**src/rtl/sync_fifo_pkg.sv**
```systemverilog
// Shared sizing helpers and types for the parametrised synchronous FIFO.
// Imported by sync_fifo_p and fifo_mem.
package sync_fifo_pkg;

  localparam int DEF_WIDTH = 8;
  localparam int DEF_DEPTH = 16;

  typedef enum logic [1:0] {
    FILL_EMPTY,
    FILL_PARTIAL,
    FILL_FULL
  } fill_e;

  function automatic int ptr_w(input int depth);
    return (depth < 2) ? 1 : $clog2(depth);
  endfunction

  function automatic int cnt_w(input int depth);
    return ptr_w(depth) + 1;
  endfunction

  function automatic bit is_pow2(input int n);
    return (n > 0) && ((n & (n - 1)) == 0);
  endfunction

  function automatic bit levels_ok(
    input int ae,
    input int af,
    input int depth
  );
    return (ae < af) && (af <= depth);
  endfunction

endpackage

```
**src/rtl/sync_fifo_mem.sv**
```systemverilog
// DEPTH x WIDTH register array: one synchronous write port and one
// registered read port whose output holds between reads.
module fifo_mem
  import sync_fifo_pkg::*;
#(
  parameter int WIDTH = DEF_WIDTH,
  parameter int DEPTH = DEF_DEPTH,
  parameter int AW    = ptr_w(DEPTH)
) (
  input  logic             clk,
  input  logic             rst,
  input  logic             we,
  input  logic [AW-1:0]    waddr,
  input  logic [WIDTH-1:0] wdata,
  input  logic             re,
  input  logic [AW-1:0]    raddr,
  output logic [WIDTH-1:0] rdata
);

  logic [WIDTH-1:0] mem_q [DEPTH];
  logic [WIDTH-1:0] rdata_q;
  logic [WIDTH-1:0] rdata_d;

  // Storage is deliberately left out of reset.
  always_ff @(posedge clk) begin
    if (we) begin
      mem_q[waddr] <= wdata;
    end
  end

  always_comb begin
    rdata_d = rdata_q;
    if (re) begin
      rdata_d = mem_q[raddr];
    end
  end

  always_ff @(posedge clk or negedge rst) begin
    if (!rst) begin
      rdata_q <= '0;
    end else begin
      rdata_q <= rdata_d;
    end
  end

  assign rdata = rdata_q;

endmodule

```
**src/rtl/sync_fifo_p.sv**
```systemverilog
// Parametrised single-clock FIFO with occupancy count, programmable
// almost flags and one-cycle overflow/underflow pulses.
module sync_fifo_p
  import sync_fifo_pkg::*;
#(
  parameter int WIDTH    = DEF_WIDTH,
  parameter int DEPTH    = DEF_DEPTH,
  parameter int AF_LEVEL = DEPTH - 2,
  parameter int AE_LEVEL = 2,
  localparam int PTR_W   = ptr_w(DEPTH),
  localparam int CNT_W   = cnt_w(DEPTH)
) (
  input  logic             clk,
  input  logic             rst,
  input  logic [WIDTH-1:0] data_i,
  input  logic             write_enable,
  input  logic             read_enable,
  output logic [WIDTH-1:0] data_o,
  output logic             read_valid,
  output logic             full,
  output logic             empty,
  output logic             almost_full,
  output logic             almost_empty,
  output logic [CNT_W-1:0] count,
  output logic             overflow,
  output logic             underflow
);

  if (!is_pow2(DEPTH) || DEPTH < 2) begin : g_bad_depth
    $error("sync_fifo_p: DEPTH must be a power of two >= 2");
  end

  if (!levels_ok(AE_LEVEL, AF_LEVEL, DEPTH)) begin : g_bad_levels
    $error("sync_fifo_p: need AE_LEVEL < AF_LEVEL <= DEPTH");
  end

  localparam logic [CNT_W-1:0] DEPTH_C = CNT_W'(DEPTH);
  localparam logic [CNT_W-1:0] AF_C    = CNT_W'(AF_LEVEL);
  localparam logic [CNT_W-1:0] AE_C    = CNT_W'(AE_LEVEL);

  logic [PTR_W-1:0] wr_ptr_q, wr_ptr_d;
  logic [PTR_W-1:0] rd_ptr_q, rd_ptr_d;
  logic [CNT_W-1:0] count_q, count_d;
  logic             read_valid_q, read_valid_d;
  logic             overflow_q, overflow_d;
  logic             underflow_q, underflow_d;
  logic             wr_ok;
  logic             rd_ok;
  fill_e            fill;

  always_comb begin
    fill = FILL_PARTIAL;
    unique case (1'b1)
      (count_q == '0):     fill = FILL_EMPTY;
      (count_q == DEPTH_C): fill = FILL_FULL;
      default: ;
    endcase
  end

  assign full         = (fill == FILL_FULL);
  assign empty        = (fill == FILL_EMPTY);
  assign almost_full  = (count_q >= AF_C);
  assign almost_empty = (count_q <= AE_C);

  // A read frees a slot, so a write into a full FIFO still lands.
  // No fall-through: an empty FIFO never serves a same-cycle write.
  always_comb begin
    rd_ok = read_enable && !empty;
    wr_ok = write_enable && (!full || rd_ok);

    wr_ptr_d = wr_ptr_q + PTR_W'(wr_ok);
    rd_ptr_d = rd_ptr_q + PTR_W'(rd_ok);

    count_d = count_q;
    unique case ({wr_ok, rd_ok})
      2'b10:   count_d = count_q + 1'b1;
      2'b01:   count_d = count_q - 1'b1;
      default: count_d = count_q;
    endcase

    read_valid_d = rd_ok;
    overflow_d   = write_enable && !wr_ok;
    underflow_d  = read_enable && !rd_ok;
  end

  always_ff @(posedge clk or negedge rst) begin
    if (!rst) begin
      wr_ptr_q     <= '0;
      rd_ptr_q     <= '0;
      count_q      <= '0;
      read_valid_q <= 1'b0;
      overflow_q   <= 1'b0;
      underflow_q  <= 1'b0;
    end else begin
      wr_ptr_q     <= wr_ptr_d;
      rd_ptr_q     <= rd_ptr_d;
      count_q      <= count_d;
      read_valid_q <= read_valid_d;
      overflow_q   <= overflow_d;
      underflow_q  <= underflow_d;
    end
  end

  fifo_mem #(
    .WIDTH (WIDTH),
    .DEPTH (DEPTH),
    .AW    (PTR_W)
  ) u_mem (
    .clk   (clk),
    .rst   (rst),
    .we    (wr_ok),
    .waddr (wr_ptr_q),
    .wdata (data_i),
    .re    (rd_ok),
    .raddr (rd_ptr_q),
    .rdata (data_o)
  );

  assign count      = count_q;
  assign read_valid = read_valid_q;
  assign overflow   = overflow_q;
  assign underflow  = underflow_q;

endmodule

```
**config.mk**
```make
export PLATFORM = asap7
export DESIGN_NAME = sync_fifo_p
export DESIGN_NICKNAME = d
export VERILOG_FILES = /design/src/rtl/sync_fifo_pkg.sv /design/src/rtl/sync_fifo_mem.sv /design/src/rtl/sync_fifo_p.sv
export SDC_FILE = /design/constraint.sdc
export NUM_CORES = 1
export LEC_CHECK = 0
export BUFFER_PORTS_ARGS = -buffer_cell BUFx2_ASAP7_75t_R
export CAP_MARGIN = 40
export CORE_ASPECT_RATIO = 0.75
export CORE_MARGIN = 1.5
export CORE_UTILIZATION = 30
export CORNER = WC
export CTS_BUF_LIST = BUFx4_ASAP7_75t_R
export CTS_CLUSTER_SIZE = 14
export DETAILED_ROUTE_END_ITERATION = 8
export PLACE_DENSITY = 0.48
export SKIP_LAST_GASP = 1
export SLEW_MARGIN = 20
export SYNTH_ARGS = -nofsm -noshare
export SYNTH_HDL_FRONTEND = slang
export SYNTH_HIERARCHICAL = 1
export SYNTH_MINIMUM_KEEP_SIZE = 0
export SYNTH_SLANG_ARGS = --single-unit
```
**constraint.sdc**
```tcl
# times in ps, capacitances in fF
create_clock -name clk -period 1070 [get_ports clk]
set_input_delay 321 -clock clk [delete_from_list [all_inputs] [get_ports clk]]
set_output_delay 321 -clock clk [all_outputs]
set_load 0.5 [all_outputs]
```
**asap7_excerpts/config.mk**
```make
# From asap7/config.mk (excerpt)
# The design's config.mk overrides what is set with ?=.
export DONT_USE_CELLS          = *x1p*_ASAP7* *xp*_ASAP7*
export DONT_USE_CELLS          += SDF* ICG*
export MIN_ROUTING_LAYER       ?= M2
export MIN_CLK_ROUTING_LAYER   ?= M4
export MAX_ROUTING_LAYER       ?= M7
```
**asap7_excerpts/tech.lef**
```lef
# From asap7/lef/asap7_tech_1x_201209.lef (excerpt)
LAYER M2
  TYPE ROUTING ;
  DIRECTION HORIZONTAL ;
  WIDTH 0.018 ;
  PITCH 0.045 0.036 ;
END M2
LAYER M3
  TYPE ROUTING ;
  DIRECTION VERTICAL ;
  PITCH 0.036 ;
  WIDTH 0.018 ;
END M3
LAYER M4
  TYPE ROUTING ;
  DIRECTION HORIZONTAL ;
  PITCH 0.048 ;
  WIDTH 0.024 ;
END M4
LAYER M5
  TYPE ROUTING ;
  DIRECTION VERTICAL ;
  PITCH 0.048 ;
  WIDTH 0.024 ;
END M5
LAYER M6
  TYPE ROUTING ;
  DIRECTION HORIZONTAL ;
  PITCH 0.064 ;
  WIDTH 0.032 ;
END M6
LAYER M7
  TYPE ROUTING ;
  DIRECTION VERTICAL ;
  PITCH 0.064 ;
  WIDTH 0.032 ;
  TYPE ROUTING ;
  DIRECTION VERTICAL ;
END M7
# From asap7/lef/asap7sc7p5t_28_R_1x_220121a.lef (excerpt)
SITE asap7sc7p5t
  CLASS CORE ;
  SIZE 0.054 BY 0.270 ;
END asap7sc7p5t
```
**asap7_excerpts/setRC.tcl**
```tcl
# From asap7/setRC.tcl (excerpt)
# Resistance in kohm and capacitance in fF, per um of wire. Final timing uses extracted values instead.
set_layer_rc -layer M2 -resistance 4.62311E-02 -capacitance 1.84542E-01
set_layer_rc -layer M3 -resistance 3.63251E-02 -capacitance 1.53955E-01
set_layer_rc -layer M4 -resistance 2.03083E-02 -capacitance 1.89434E-01
set_layer_rc -layer M5 -resistance 1.93005E-02 -capacitance 1.71593E-01
set_layer_rc -layer M6 -resistance 1.18619E-02 -capacitance 1.76146E-01
set_layer_rc -layer M7 -resistance 1.25311E-02 -capacitance 1.47030E-01
set_wire_rc -signal -resistance 3.23151E-02 -capacitance 1.73323E-01
set_wire_rc -clock -resistance 5.13971E-02 -capacitance 1.44549E-01
```
**asap7_excerpts/cells.lib**
```liberty
/* Parts of the Liberty data used for synthesis and timing (excerpt, values as in the source).
   Cells: for some kinds of gate, the type with the most total area after synthesis of the first
   run. Some cells of the worst setup path after synthesis of the first run are included. Some of
   that path's arcs have their delay table, with only the index points near the path's slews and
   loads. Where several tables fit an arc's edges, the slowest sets its delay; tables that set no
   delay on this path are left out. Units and nominal conditions, the same in each file, are given
   once. Other cells, attributes and tables are omitted. */
/* asap7/lib/NLDM/asap7sc7p5t_AO_RVT_SS_nldm_211120.lib.gz */
library (asap7sc7p5t_AO_RVT_SS_nldm_211120) {
  delay_model : table_lookup;
  capacitive_load_unit (1,ff);
  leakage_power_unit : "1pW";
  time_unit : "1ps";
  voltage_unit : "1V";
  nom_temperature : 100;
  nom_voltage : 0.63;
  operating_conditions (PVT_0P63V_100C) {
    process : 1;
    temperature : 100;
    voltage : 0.63;
  }
  cell (AO21x1_ASAP7_75t_R) {
    area : 0.08748;
    leakage_power () {
      value : 1595.57;
    }
    pin (Y) {
      direction : output;
      function : "(A1 * A2) + (B)";
    }
    pin (A1) {
      direction : input;
      capacitance : 0.514506;
    }
    pin (A2) {
      direction : input;
      capacitance : 0.528252;
    }
    pin (B) {
      direction : input;
      capacitance : 0.529141;
    }
  }
}
/* asap7/lib/NLDM/asap7sc7p5t_INVBUF_RVT_SS_nldm_220122.lib.gz */
library (asap7sc7p5t_INVBUF_RVT_SS_nldm_211120) {
  lu_table_template (delay_template_7x7_x1) {
    variable_1 : input_net_transition;
    variable_2 : total_output_net_capacitance;
  }
  cell (BUFx2_ASAP7_75t_R) {
    area : 0.0729;
    pin (Y) {
      direction : output;
      function : "A";
      timing () {
        related_pin : "A";
        timing_sense : positive_unate;
        timing_type : combinational;
        cell_rise (delay_template_7x7_x1) {
          index_1 ("5, 10");
          index_2 ("5.76, 11.52");
          values ( \
            "39.3654, 58.0474", \
            "41.1868, 59.9505" \
          );
        }
      }
    }
    pin (A) {
      direction : input;
      capacitance : 0.5065;
    }
  }
}
/* asap7/lib/NLDM/asap7sc7p5t_OA_RVT_SS_nldm_211120.lib.gz */
library (asap7sc7p5t_OA_RVT_SS_nldm_211120) {
  lu_table_template (delay_template_7x7_x1) {
    variable_1 : input_net_transition;
    variable_2 : total_output_net_capacitance;
  }
  cell (OA21x2_ASAP7_75t_R) {
    area : 0.10206;
    pin (Y) {
      direction : output;
      function : "(A1 * B) + (A2 * B)";
      timing () {
        related_pin : "B";
        timing_sense : positive_unate;
        timing_type : combinational;
        when : "(A1 * !A2)";
        cell_rise (delay_template_7x7_x1) {
          index_1 ("20, 40, 80");
          index_2 ("1.44, 2.88");
          values ( \
            "35.238, 41.0318", \
            "40.1875, 45.9779", \
            "48.4416, 54.4008" \
          );
        }
      }
    }
    pin (A1) {
      direction : input;
      capacitance : 0.513005;
    }
    pin (A2) {
      direction : input;
      capacitance : 0.542924;
    }
    pin (B) {
      direction : input;
      capacitance : 0.531608;
    }
  }
}
/* asap7/lib/NLDM/asap7sc7p5t_SEQ_RVT_SS_nldm_220123.lib */
library (asap7sc7p5t_SEQ_RVT_SS_nldm_220123) {
  cell (DFFHQNx1_ASAP7_75t_R) {
    area : 0.2916;
    leakage_power () {
      value : 3148.24;
    }
    pin (QN) {
      direction : output;
      function : "IQN";
    }
    pin (CLK) {
      direction : input;
      capacitance : 0.446638;
    }
    pin (D) {
      direction : input;
      capacitance : 0.524726;
    }
    ff (IQN,IQNN) {
      clocked_on : "CLK";
      next_state : "!D";
    }
  }
}
/* asap7/lib/NLDM/asap7sc7p5t_SIMPLE_RVT_SS_nldm_211120.lib.gz */
library (asap7sc7p5t_SIMPLE_RVT_SS_nldm_211120) {
  lu_table_template (delay_template_7x7_x1) {
    variable_1 : input_net_transition;
    variable_2 : total_output_net_capacitance;
  }
  cell (AND2x2_ASAP7_75t_R) {
    area : 0.08748;
    pin (Y) {
      direction : output;
      function : "(A * B)";
      timing () {
        related_pin : "B";
        timing_sense : positive_unate;
        timing_type : combinational;
        cell_rise (delay_template_7x7_x1) {
          index_1 ("10, 20, 40, 80");
          index_2 ("2.88, 5.76, 11.52");
          values ( \
            "35.3243, 45.3045, 64.2141", \
            "38.5289, 48.544, 67.4141", \
            "44.7979, 54.791, 73.6516", \
            "54.1786, 64.3634, 83.3068" \
          );
        }
      }
    }
    pin (A) {
      direction : input;
      capacitance : 0.447496;
    }
    pin (B) {
      direction : input;
      capacitance : 0.490388;
    }
  }
  cell (NAND2x1_ASAP7_75t_R) {
    area : 0.08748;
    leakage_power () {
      value : 1019.9;
    }
    pin (Y) {
      direction : output;
      function : "(!A) + (!B)";
    }
    pin (A) {
      direction : input;
      capacitance : 0.924899;
    }
    pin (B) {
      direction : input;
      capacitance : 0.924444;
    }
  }
  cell (OR3x1_ASAP7_75t_R) {
    area : 0.08748;
    pin (Y) {
      direction : output;
      function : "(A) + (B) + (C)";
      timing () {
        related_pin : "A";
        timing_sense : positive_unate;
        timing_type : combinational;
        cell_fall (delay_template_7x7_x1) {
          index_1 ("10, 20");
          index_2 ("1.44, 2.88");
          values ( \
            "46.5391, 55.5728", \
            "48.7517, 57.772" \
          );
        }
      }
    }
    pin (A) {
      direction : input;
      capacitance : 0.549179;
    }
    pin (B) {
      direction : input;
      capacitance : 0.510903;
    }
    pin (C) {
      direction : input;
      capacitance : 0.511424;
    }
  }
}
```
# Use of the excerpt's cells after synthesis of the first run
# synth_cells_by_type
cell_type	n	area_um2
DFFHQNx1	128	37.325
NAND2x1	140	12.247
AO21x1	92	8.048
OA21x2	65	6.634
BUFx2	39	2.843
AND2x2	10	0.875
OR3x1	8	0.700
other types (33)	333	37.893
total	815	106.565

# Cell delays on the worst setup path before layout of the first run
# OpenSTA, ideal clock, no wires.
# synth_launch
path_type	input port to flip-flop
input_arrival_ps	321.0
# synth_arcs
cell_type	pins	edges	input_slew_ps	fanout	load_fF	cell_delay_ps
BUFx2	A->Y	rise->rise	0.0	10	5.90	38.0
NOR2x1	A->Y	rise->fall	47.3	2	1.42	30.1
NAND2x1	B->Y	fall->rise	29.7	4	2.02	29.7
AND2x2	B->Y	rise->rise	39.7	8	4.62	50.8
INVx1	A->Y	rise->fall	40.6	1	0.55	16.7
OR3x1	A->Y	fall->fall	16.6	4	2.05	51.8
OR3x1	C->Y	fall->fall	32.3	1	0.51	46.9
BUFx2	A->Y	fall->fall	16.8	7	6.05	45.1
BUFx2	A->Y	fall->fall	36.9	10	6.19	52.5
NAND2x1	B->Y	fall->rise	37.7	1	0.53	20.9
OA21x2	B->Y	rise->rise	26.4	1	0.52	33.1
# synth_capture
t_arrival_ps	736.6
t_required_ps	1041.6
slack_ps	305.0

==> run_results.csv, run 1 <==
group,metric,value,unit
status,status,"complete, no violations",
yosys,synth_top_area_share,35.0,%
floorplan,die_width,24.8,um
setup_path,crit_type,"reg2out",
setup_path,cp_data_required_time,749,ps
setup_path,crit_fanout,8,
setup_path,cp-end-kind,"primary output",
floorplan,start_util,30.3,%
drt,ant_nets,0,
cts,clk_latency,115,ps
timing,post-route-min-period,755,ps
yosys,yosysUniqueCellTypes,40,
hold_path,hold_path_class,"reg2reg",
global_route,grt_pass1_vias,5793,
global_route,track_usage,5.78,%
setup_path,rrSetupSlack,413,ps
yosys,yosysSeqAreaShare,43.6,%
yosys,netlist_area,107,um2
cts,tritoncts,"built",
timing,slew_violations,0,
global_route,grt_pass1_wl,3.36,mm
pwr,sequentialPowerShare,44.2,%
global_route,grt_max_degree,56,
timing,worst_pin_slew,236,ps
placement,dp_hpwl,1.45,mm
cts,cts_buffers,17,
yosys,ys_warn_count,33,
drt,viasPerCell,7.01,
final_layout,diodes,0,
timing,finClkSkew,8.74,ps
cts,clk_path_buf_depth,2,
cts,cts_max_level,4,
yosys,syn_area_per_cell,0.131,um2
timing,setup_violations,0,
drt,wl,2.28,mm
timing,finalHoldViolCount,0,
drt,drc,0,
pwr,p_per_area,6230,nW/um2
drt,wl_per_cell,2.37,um
placement,port_buffers,31,
cts,clockRootBuffer,"BUFx4",
cts,hold_buffers,0,
pwr,ir_drop,1680,uV
flow_run,maxCapViolations,0,
pwr,combinationalPowerShare,44.4,%
yosys,synthCells,815,
floorplan,die_h,19.3,um
yosys,synth-seq-cells,152,
pwr,p_int,0.000447,W
timing,max_clock_freq,1320,MHz
cts,path_clk_slew,41,ps
placement,place_congestion,0.554,
final_layout,finalInstanceArea,111,um2
timing,rsz0062_at_grt,"false",
final_layout,num-nets-final,841,
yosys,asyncSetResetFlopFracSynth,15.8,%
yosys,yosysTopAreaCell,"DFFHQNx1",
drt,vias,6739,
yosys,synthFlopType,"DFFHQNx1",
drt,drtIter0Drc,104,
cts,cts.sinks,152,
cts,ctsResizeCount,0,
floorplan,core_region_area,352,um2
floorplan,io_pins,32,
pwr,p_leak,1120,nW
placement,place_area,106,um2
yosys,ys_top_cells_by_area,"DFFHQNx1 35%, NAND2x1 11%, DFFASRHQNx1 8.5%",
timing,fin_crit_sh,70.6,%
pwr,p_sw,0.000241,W
global_route,overflow,0,
drt,drt_pass1_iterations,3,
floorplan,die_area,478,um2
final_layout,drive_gt1_share,27.1,%
pwr,clkPwrFrac,11.4,%
cts,postCtsSetupRepairBufs,0,
yosys,synthMostInstantiatedCell,"NAND2x1",
timing,finalSetupTns,0,ps
timing,maxSlewHeadroom,26.3,%
setup_path,cp_data_arrival_time,434,ps
setup_path,critPathLaunchType,"register",
yosys,yosys-top-cells-count,"140 x NAND2x1, 128 x DFFHQNx1, 92 x AO21x1",
floorplan,rows,60,
pwr,swShare,34.9,%
final_layout,area_delta_synth_final,3.82,%
[cells in the final DEF (no fill, tap or decap), types with 2 or more instances in the layout]
| master | instances |
|---|---|
| NAND2x1 | 140 |
| DFFHQNx1 | 128 |
| AO21x1 | 92 |
| INVx1 | 78 |
| NOR2x1 | 77 |
| OA21x2 | 65 |
| OA211x2 | 50 |
| BUFx2 | 31 |
| DFFASRHQNx1 | 24 |
| TIEHIx1 | 24 |
| OR4x1 | 19 |
| BUFx4 | 19 |
| AND2x2 | 10 |
| AO33x2 | 10 |
| OR3x1 | 8 |
| INVx4 | 7 |
| AND3x1 | 7 |
| BUFx4f | 7 |
| INVx2 | 6 |
| XNOR2x2 | 5 |
| AND4x1 | 5 |
| XNOR2x1 | 3 |
| BUFx6f | 3 |
| OR2x2 | 2 |
| AND5x1 | 2 |
| INVx3 | 2 |
| INVx5 | 2 |
[cell type report]
type	count	area, um2
inverters	83	3.81
clock inverters	13	1.04
tie cells	24	1.05
well taps	120	3.50
fillers	1683	241
flip-flops and latches	152	46.4
multi-input cells	508	49.3
repair buffers	42	3.60
clock buffers	19	1.94
[worst paths after layout]
check                             from                  to  cells after the start
setup / recovery              count[2]               empty                      4
hold / removal             rd_ptr_q[3]         rd_ptr_q[3]                      1
setup reg to reg              count[3]  u_mem/mem_q[13][2]                      7
hold reg to reg            rd_ptr_q[3]         rd_ptr_q[3]                      1
max in group asynchronous          rst      u_mem/rdata[2]                      1
min in group asynchronous          rst            count[0]                      1
[kinds of logic (layout without fill, tap and decap cells)]
| group | count (synthesis) | after routing | synth area share (%) |
|---|---|---|---|
| AOI/OAI and AO/OA | 223 | 223 | 21.5 |
| adders and majority gates | 1 | 1 | 0.192 |
| and+or+nand+nor | 275 | 275 | 23.2 |
| other | 2 | 24 | 0.0821 |
| buffers and inverters | 153 | 157 | 10.1 |
| xor gates and xnor gates | 9 | 9 | 1.40 |
| DFF | 152 | 152 | 43.6 |
[worst max-delay path: stages, from the launching register on]
cell and delay [ps]:
DFFASRHQNx1 135, AND4x2 99, NAND2x2 29, INVx4 24, BUFx2 30
[metal layers]
metal | up-vias | GRT usage, % | routed length, um | part of all wire, %
M3 | 211 | 10.1 | 992 | 44
M2 | 3795 | 15.1 | 1120 | 49
M1 | 2681 | - | - | -
M4 | 52 | 1.50 | 105 | 4.6
M6 | 0 | 0 | 0 | 0
M7 | - | 0 | 0 | 0
M5 | 0 | 1.67 | 55 | 2.4
[power groups by stage]
stage / combinational [W] / sequential (W) / clock [W]
floorplan: 0.000299 / 0.000303 / 0
CTS: 0.000305 / 0.000304 / 0.0000808
global route: 0.000325 / 0.000308 / 0.0000848
global placement: 0.000303 / 0.000311 / 0
detailed placement: 0.000304 / 0.000310 / 0
finish: 0.000306 / 0.000304 / 0.0000786
[per-stage QoR]
step | hold WS [ps] | setup WS, ps | power [W] | utilization [%] | instances
after global routing | 89.1 | 289 | 0.000718 | 31.5 | 961
after floorplan | 83.1 | 305 | 0.000602 | - | 837
after CTS | 86.6 | 308 | 0.000690 | 31.1 | 951
after detailed placement | 86.1 | 226 | 0.000613 | 30.3 | 919
after global placement | 86.7 | 230 | 0.000614 | 30.3 | 919
final | 85.0 | 315 | 0.000689 | 31.5 | 961
[flip-flops by register name, summed over array words and instances (netlist names)]
signal	flops
overflow	1
count	5
read_valid	1
u_mem/mem_q	128
underflow	1
u_mem/rdata	8
wr_ptr_q	4
rd_ptr_q	4
Power figures use the tool's default switching activity.
==> run 2, diff against run 1 <==
Settings changed: PLACE_DENSITY 0.48 to 0.49.
Clock period 1070 ps to 620 ps, I/O delays scaled along.
==> run_results.csv, run 2 (same netlist as run 1, synthesis figures left out) <==
group,metric,value,unit
timing,maxSlewHeadroom,40.4,%
floorplan,rows,60,
setup_path,crit_fanout,6,
pwr,ir_drop,3050,uV
hold_path,min_from,"rd_ptr_q[3]",
pwr,p_sw,0.000419,W
pwr,p_per_area,10700,nW/um2
floorplan,core_region_area,352,um2
cts,clockRootBuffer,"BUFx4",
setup_path,worstSetupStartpoint,"count[4]",
timing,finClkSkew,9.23,ps
global_route,track_usage,5.82,%
final_layout,num-nets-final,857,
placement,dp.cells,945,
timing,slew_violations,0,
final_layout,finalInstanceArea,112,um2
placement,post-place-ws,20.0,ps
drt,drc,0,
timing,rsz0062_at_grt,"false",
drt,ant_nets,0,
setup_path,critPathLaunchType,"register",
pwr,combinationalPowerShare,45.2,%
setup_path,slowest_delay,126,ps
final_layout,largest_reg_flops,128,
cts,postCtsSetupRepairBufs,0,
drt,drt_pass1_iterations,4,
cts,clk_latency,117,ps
cts,path_clk_slew,42,ps
final_layout,diodes,0,
drt,viasPerCell,6.93,
drt,drtIter0Drc,182,
final_layout,mostFrequentLayoutCell,"NAND2x1",
placement,port_buffers,31,
setup_path,crit_type,"reg2out",
final_layout,top_register,"u_mem/mem_q",
drt,vias,6769,
cts,hold_buffers,0,
cts,cts.sinks,152,
placement,place_congestion,0.537,
final_layout,drive_gt1_share,28.4,%
final_layout,multiInputGateArea,49.4,um2
timing,finalHoldViolCount,0,
setup_path,reg2reg_from,"count[2]",
setup_path,path_common_cell,"BUFx2",
timing,setup_slack,37.4,ps
status,status,"complete, no violations",
setup_path,reg2reg_to,"count[1]",
cts,cts_buffers,17,
pwr,swShare,35.1,%
timing,finalSetupTns,0,ps
final_layout,area_delta_synth_final,4.69,%
global_route,grt_pass1_wl,3.41,mm
drt,wl,2.28,mm
cts,ctsResizeCount,0,
setup_path,cp_data_arrival_time,397,ps
flow_run,maxCapViolations,0,
hold_path,whs_endpoint,"rd_ptr_q[3]",
cts,tritoncts,"built",
setup_path,cp_data_required_time,434,ps
final_layout,final_cell_mix,"139 x NAND2x1, 128 x DFFHQNx1, 92 x AO21x1",
floorplan,start_util,30.3,%
timing,post-route-min-period,583,ps
setup_path,path_cells,"BUFx2 -> INVx1 -> AND2x2 -> BUFx2",
hold_path,hold_path_class,"reg2reg",
cts,cts_max_level,4,
drt,wl_per_cell,2.33,um
final_layout,regArea,46.4,um2
hold_path,hold_depth,1,
floorplan,die_h,19.3,um
final_layout,final-instance-count-excl-fill,977,
timing,setup_violations,0,
final_layout,fillers,1718,
pwr,p_int,0.000775,W
global_route,grt_pass1_vias,5884,
pwr,p_leak,1130,nW
timing,worst_pin_slew,191,ps
global_route,grt_max_degree,39,
floorplan,die_area,478,um2
global_route,overflow,0,
placement,place_area,109,um2
setup_path,cp_slowest_cell,"DFFASRHQNx1",
floorplan,io_pins,32,
placement,dp_hpwl,1.50,mm
cts,clk_path_buf_depth,2,
setup_path,rrSetupSlack,81,ps
pwr,p_total,0.00120,W
setup_path,cp-end-kind,"primary output",
pwr,sequentialPowerShare,43.4,%
timing,fin_crit_sh,94.0,%
timing,max_clock_freq,1720,MHz
pwr,clkPwrFrac,11.4,%
floorplan,die_width,24.8,um
setup_path,r2r_cells,10,
==> run 2: cell type report <==
class                           count  share of cell area [%]
Sequential cell                   152                    41.6
Clock inverter                     13                   0.889
Tie cell                           24                   0.941
Clock buffer                       19                    1.74
Timing Repair Buffer               58                    4.00
Inverter                           83                    3.41
Tap cell                          120                    3.14
Multi-Input combinational cell    508                    44.3
==> run 2: power by group through the flow <==
stage          sequential, W  combinational (W)  clock, W
2_1_floorplan       0.000523           0.000516         0
3_3_place_gp        0.000531           0.000539         0
3_5_place_dp        0.000528           0.000541         0
4_1_cts             0.000519           0.000543  0.000138
5_1_grt             0.000526           0.000572  0.000146
6_report            0.000519           0.000541  0.000136
==> run 2: worst max-delay path by stage <==
stage,end,slack (ps),cells past startpoint
after floorplan,u_mem/mem_q[4][5],9,11
after global placement,u_mem/mem_q[4][1],21,10
after detailed placement,u_mem/mem_q[4][1],20,10
after CTS,full,32,4
after global routing,full,16,4
final,full,37,4
==> run 2: critical path: cells and delay by family (launching register included) <==
| kind | cells | cell delay [ps] |
|---|---|---|
| flip-flops | 1 | 126 |
| buffers and inverters | 3 | 119 |
| AND/OR/NAND/NOR | 1 | 35 |
==> run 2: layer usage <==
metal	wire length (um)	vias to the layer above	global-route usage (%)
M7	0	-	0
M5	54	0	1.32
M3	990	210	10.1
M4	118	48	1.91
M6	0	0	0
M1	-	2711	-
M2	1110	3800	15.2
==> run 2: per-stage QoR <==
step,hold WS [ps],utilization (%)
floorplan,83.1,-
finish,86.6,31.7
CTS,87.4,31.7
global placement,86.3,30.9
global route,85.4,31.7
detailed placement,87.2,30.9
==> run 3, diff against run 2 <==
Settings changed: MAX_ROUTING_LAYER set to M5.
==> run_results.csv, run 3 (same netlist as run 1, synthesis figures left out) <==
group,metric,value,unit
status,status,"complete, no violations",
setup_path,crit_type,"reg2out",
setup_path,path_common_cell,"BUFx2",
global_route,overflow,0,
cts,clk_path_buf_depth,2,
floorplan,io_pins,32,
cts,path_clk_slew,38,ps
timing,rsz0062_at_grt,"false",
drt,wl,2.25,mm
floorplan,die_width,24.8,um
pwr,combinationalPowerShare,45.2,%
floorplan,core_region_area,352,um2
drt,wl_m4,120,um
pwr,swShare,34.9,%
drt,drtIter0Drc,119,
final_layout,area_delta_synth_final,4.68,%
cts,postCtsSetupRepairBufs,0,
pwr,ir_drop,3070,uV
global_route,grt_pass1_wl,3.43,mm
setup_path,cp_slowest_cell,"DFFASRHQNx1",
cts,tritoncts,"built",
final_layout,final_cell_mix,"139 x NAND2x1, 128 x DFFHQNx1, 92 x AO21x1",
final_layout,fillers,1681,
floorplan,start_util,30.3,%
cts,cts_max_level,4,
floorplan,die_h,19.3,um
setup_path,worst-path-buf-inv,3,
final_layout,diodes,0,
timing,max_clock_freq,1730,MHz
setup_path,cp_data_arrival_time,391,ps
setup_path,crit_fanout,6,
pwr,p_per_area,10700,nW/um2
drt,drc,0,
drt,ant_nets,0,
placement,port_buffers,31,
floorplan,die_area,478,um2
timing,worst_pin_slew,193,ps
drt,vias,6727,
cts,ctsResizeCount,0,
final_layout,multiInputGateArea,49.4,um2
setup_path,cp-end-kind,"primary output",
final_layout,num-nets-final,857,
cts,cts.sinks,152,
global_route,grt_pass1_vias,6061,
global_route,grt_max_degree,40,
timing,fin_crit_sh,93.1,%
placement,dp_hpwl,1.50,mm
hold_path,hold_path_class,"reg2reg",
setup_path,slowest_delay,123,ps
timing,finalHoldViolCount,0,
drt,drt_pass1_iterations,4,
setup_path,path_cells,"BUFx2 -> INVx1 -> AND2x2 -> BUFx2",
final_layout,fin_util,31.7,%
timing,post-route-min-period,577,ps
global_route,track_usage,7.58,%
pwr,sequentialPowerShare,43.6,%
cts,clockRootBuffer,"BUFx4",
final_layout,final-instance-count-excl-fill,977,
final_layout,top_register,"u_mem/mem_q",
timing,slew_violations,0,
pwr,p_sw,0.000416,W
floorplan,rows,60,
drt,wl_m3,991,um
timing,finClkSkew,7.30,ps
final_layout,mostFrequentLayoutCell,"NAND2x1",
flow_run,maxCapViolations,0,
placement,dp.cells,945,
setup_path,critPathLaunchType,"register",
final_layout,drive_gt1_share,28.5,%
drt,wl_m2,1.09,mm
drt,viasPerCell,6.89,
cts,cts_buffers,17,
pwr,p_int,0.000774,W
pwr,p_leak,1130,nW
timing,setup_violations,0,
setup_path,crit_family,"flip-flops",
final_layout,largest_reg_flops,128,
cts,clk_latency,115,ps
placement,place_congestion,0.589,
final_layout,regArea,46.4,um2
cts,hold_buffers,0,
drt,wl_per_cell,2.31,um
timing,maxSlewHeadroom,39.7,%
timing,finalSetupTns,0,ps
setup_path,cp_data_required_time,434,ps
pwr,clkPwrFrac,11.2,%
==> run 3: final cells by class <==
| cell class | count | area share (%) |
|---|---|---|
| clock buffers | 19 | 1.74 |
| clock inverters | 13 | 0.876 |
| inverters | 83 | 3.41 |
| multi-input cells | 508 | 44.3 |
| flip-flops and latches | 152 | 41.6 |
| well taps | 120 | 3.14 |
| tie cells | 24 | 0.941 |
| repair buffers | 58 | 4.00 |
==> run 3: power groups by stage <==
stage	Sequential [W]	Combinational, W	Clock, W
floorplan	0.000523	0.000516	0
global placement	0.000531	0.000538	0
detailed placement	0.000528	0.000540	0
CTS	0.000519	0.000542	0.000137
global route	0.000526	0.000572	0.000144
finish	0.000519	0.000539	0.000134
==> run 3: metal layers <==
layer | vias up | GRT usage (%) | part of all wire, %
M1 | 2711 | - | -
M2 | 3746 | 15.0 | 48
M3 | 220 | 10.3 | 44
M4 | 50 | 1.79 | 5.3
M5 | 0 | 1.48 | 2.3
M6 | 0 | - | 0
M7 | - | - | 0
==> run 3: worst reg2reg max path: cells and delay by family, from the launching register on <==
family	cells	stage delay, ps
AO/OA/AOI/OAI	2	75
adder cells (fa/ha/maj)	1	92
buffers and inverters	2	46
flip-flops	1	100
AND/OR/NAND/NOR	5	199
==> run 3: metrics by stage <==
| step | power [W] | cell area, um2 | hold slack [ps] | worst slack (ps) |
|---|---|---|---|---|
| global route | 0.00124 | 112 | 87.9 | 17.8 |
| detailed placement | 0.00107 | 109 | 86.4 | 26.6 |
| floorplan | 0.00104 | 108 | 83.1 | 8.61 |
| finish | 0.00119 | 112 | 86.7 | 42.9 |
| CTS | 0.00120 | 112 | 86.4 | 32.0 |
| global placement | 0.00107 | 109 | 87.5 | 26.8 |
==> run 3: worst paths after layout <==
kind	from	to	slack, ps	cells after the start
worst max-delay path	count[4]	full	43	4
min in group asynchronous	rst	wr_ptr_q[2]	96	1
max in group asynchronous	rst	u_mem/rdata[7]	478	1
worst min-delay path	rd_ptr_q[3]	rd_ptr_q[3]	87	1
worst min register to register	rd_ptr_q[3]	rd_ptr_q[3]	87	1
worst max register to register	count[3]	count[1]	79	10
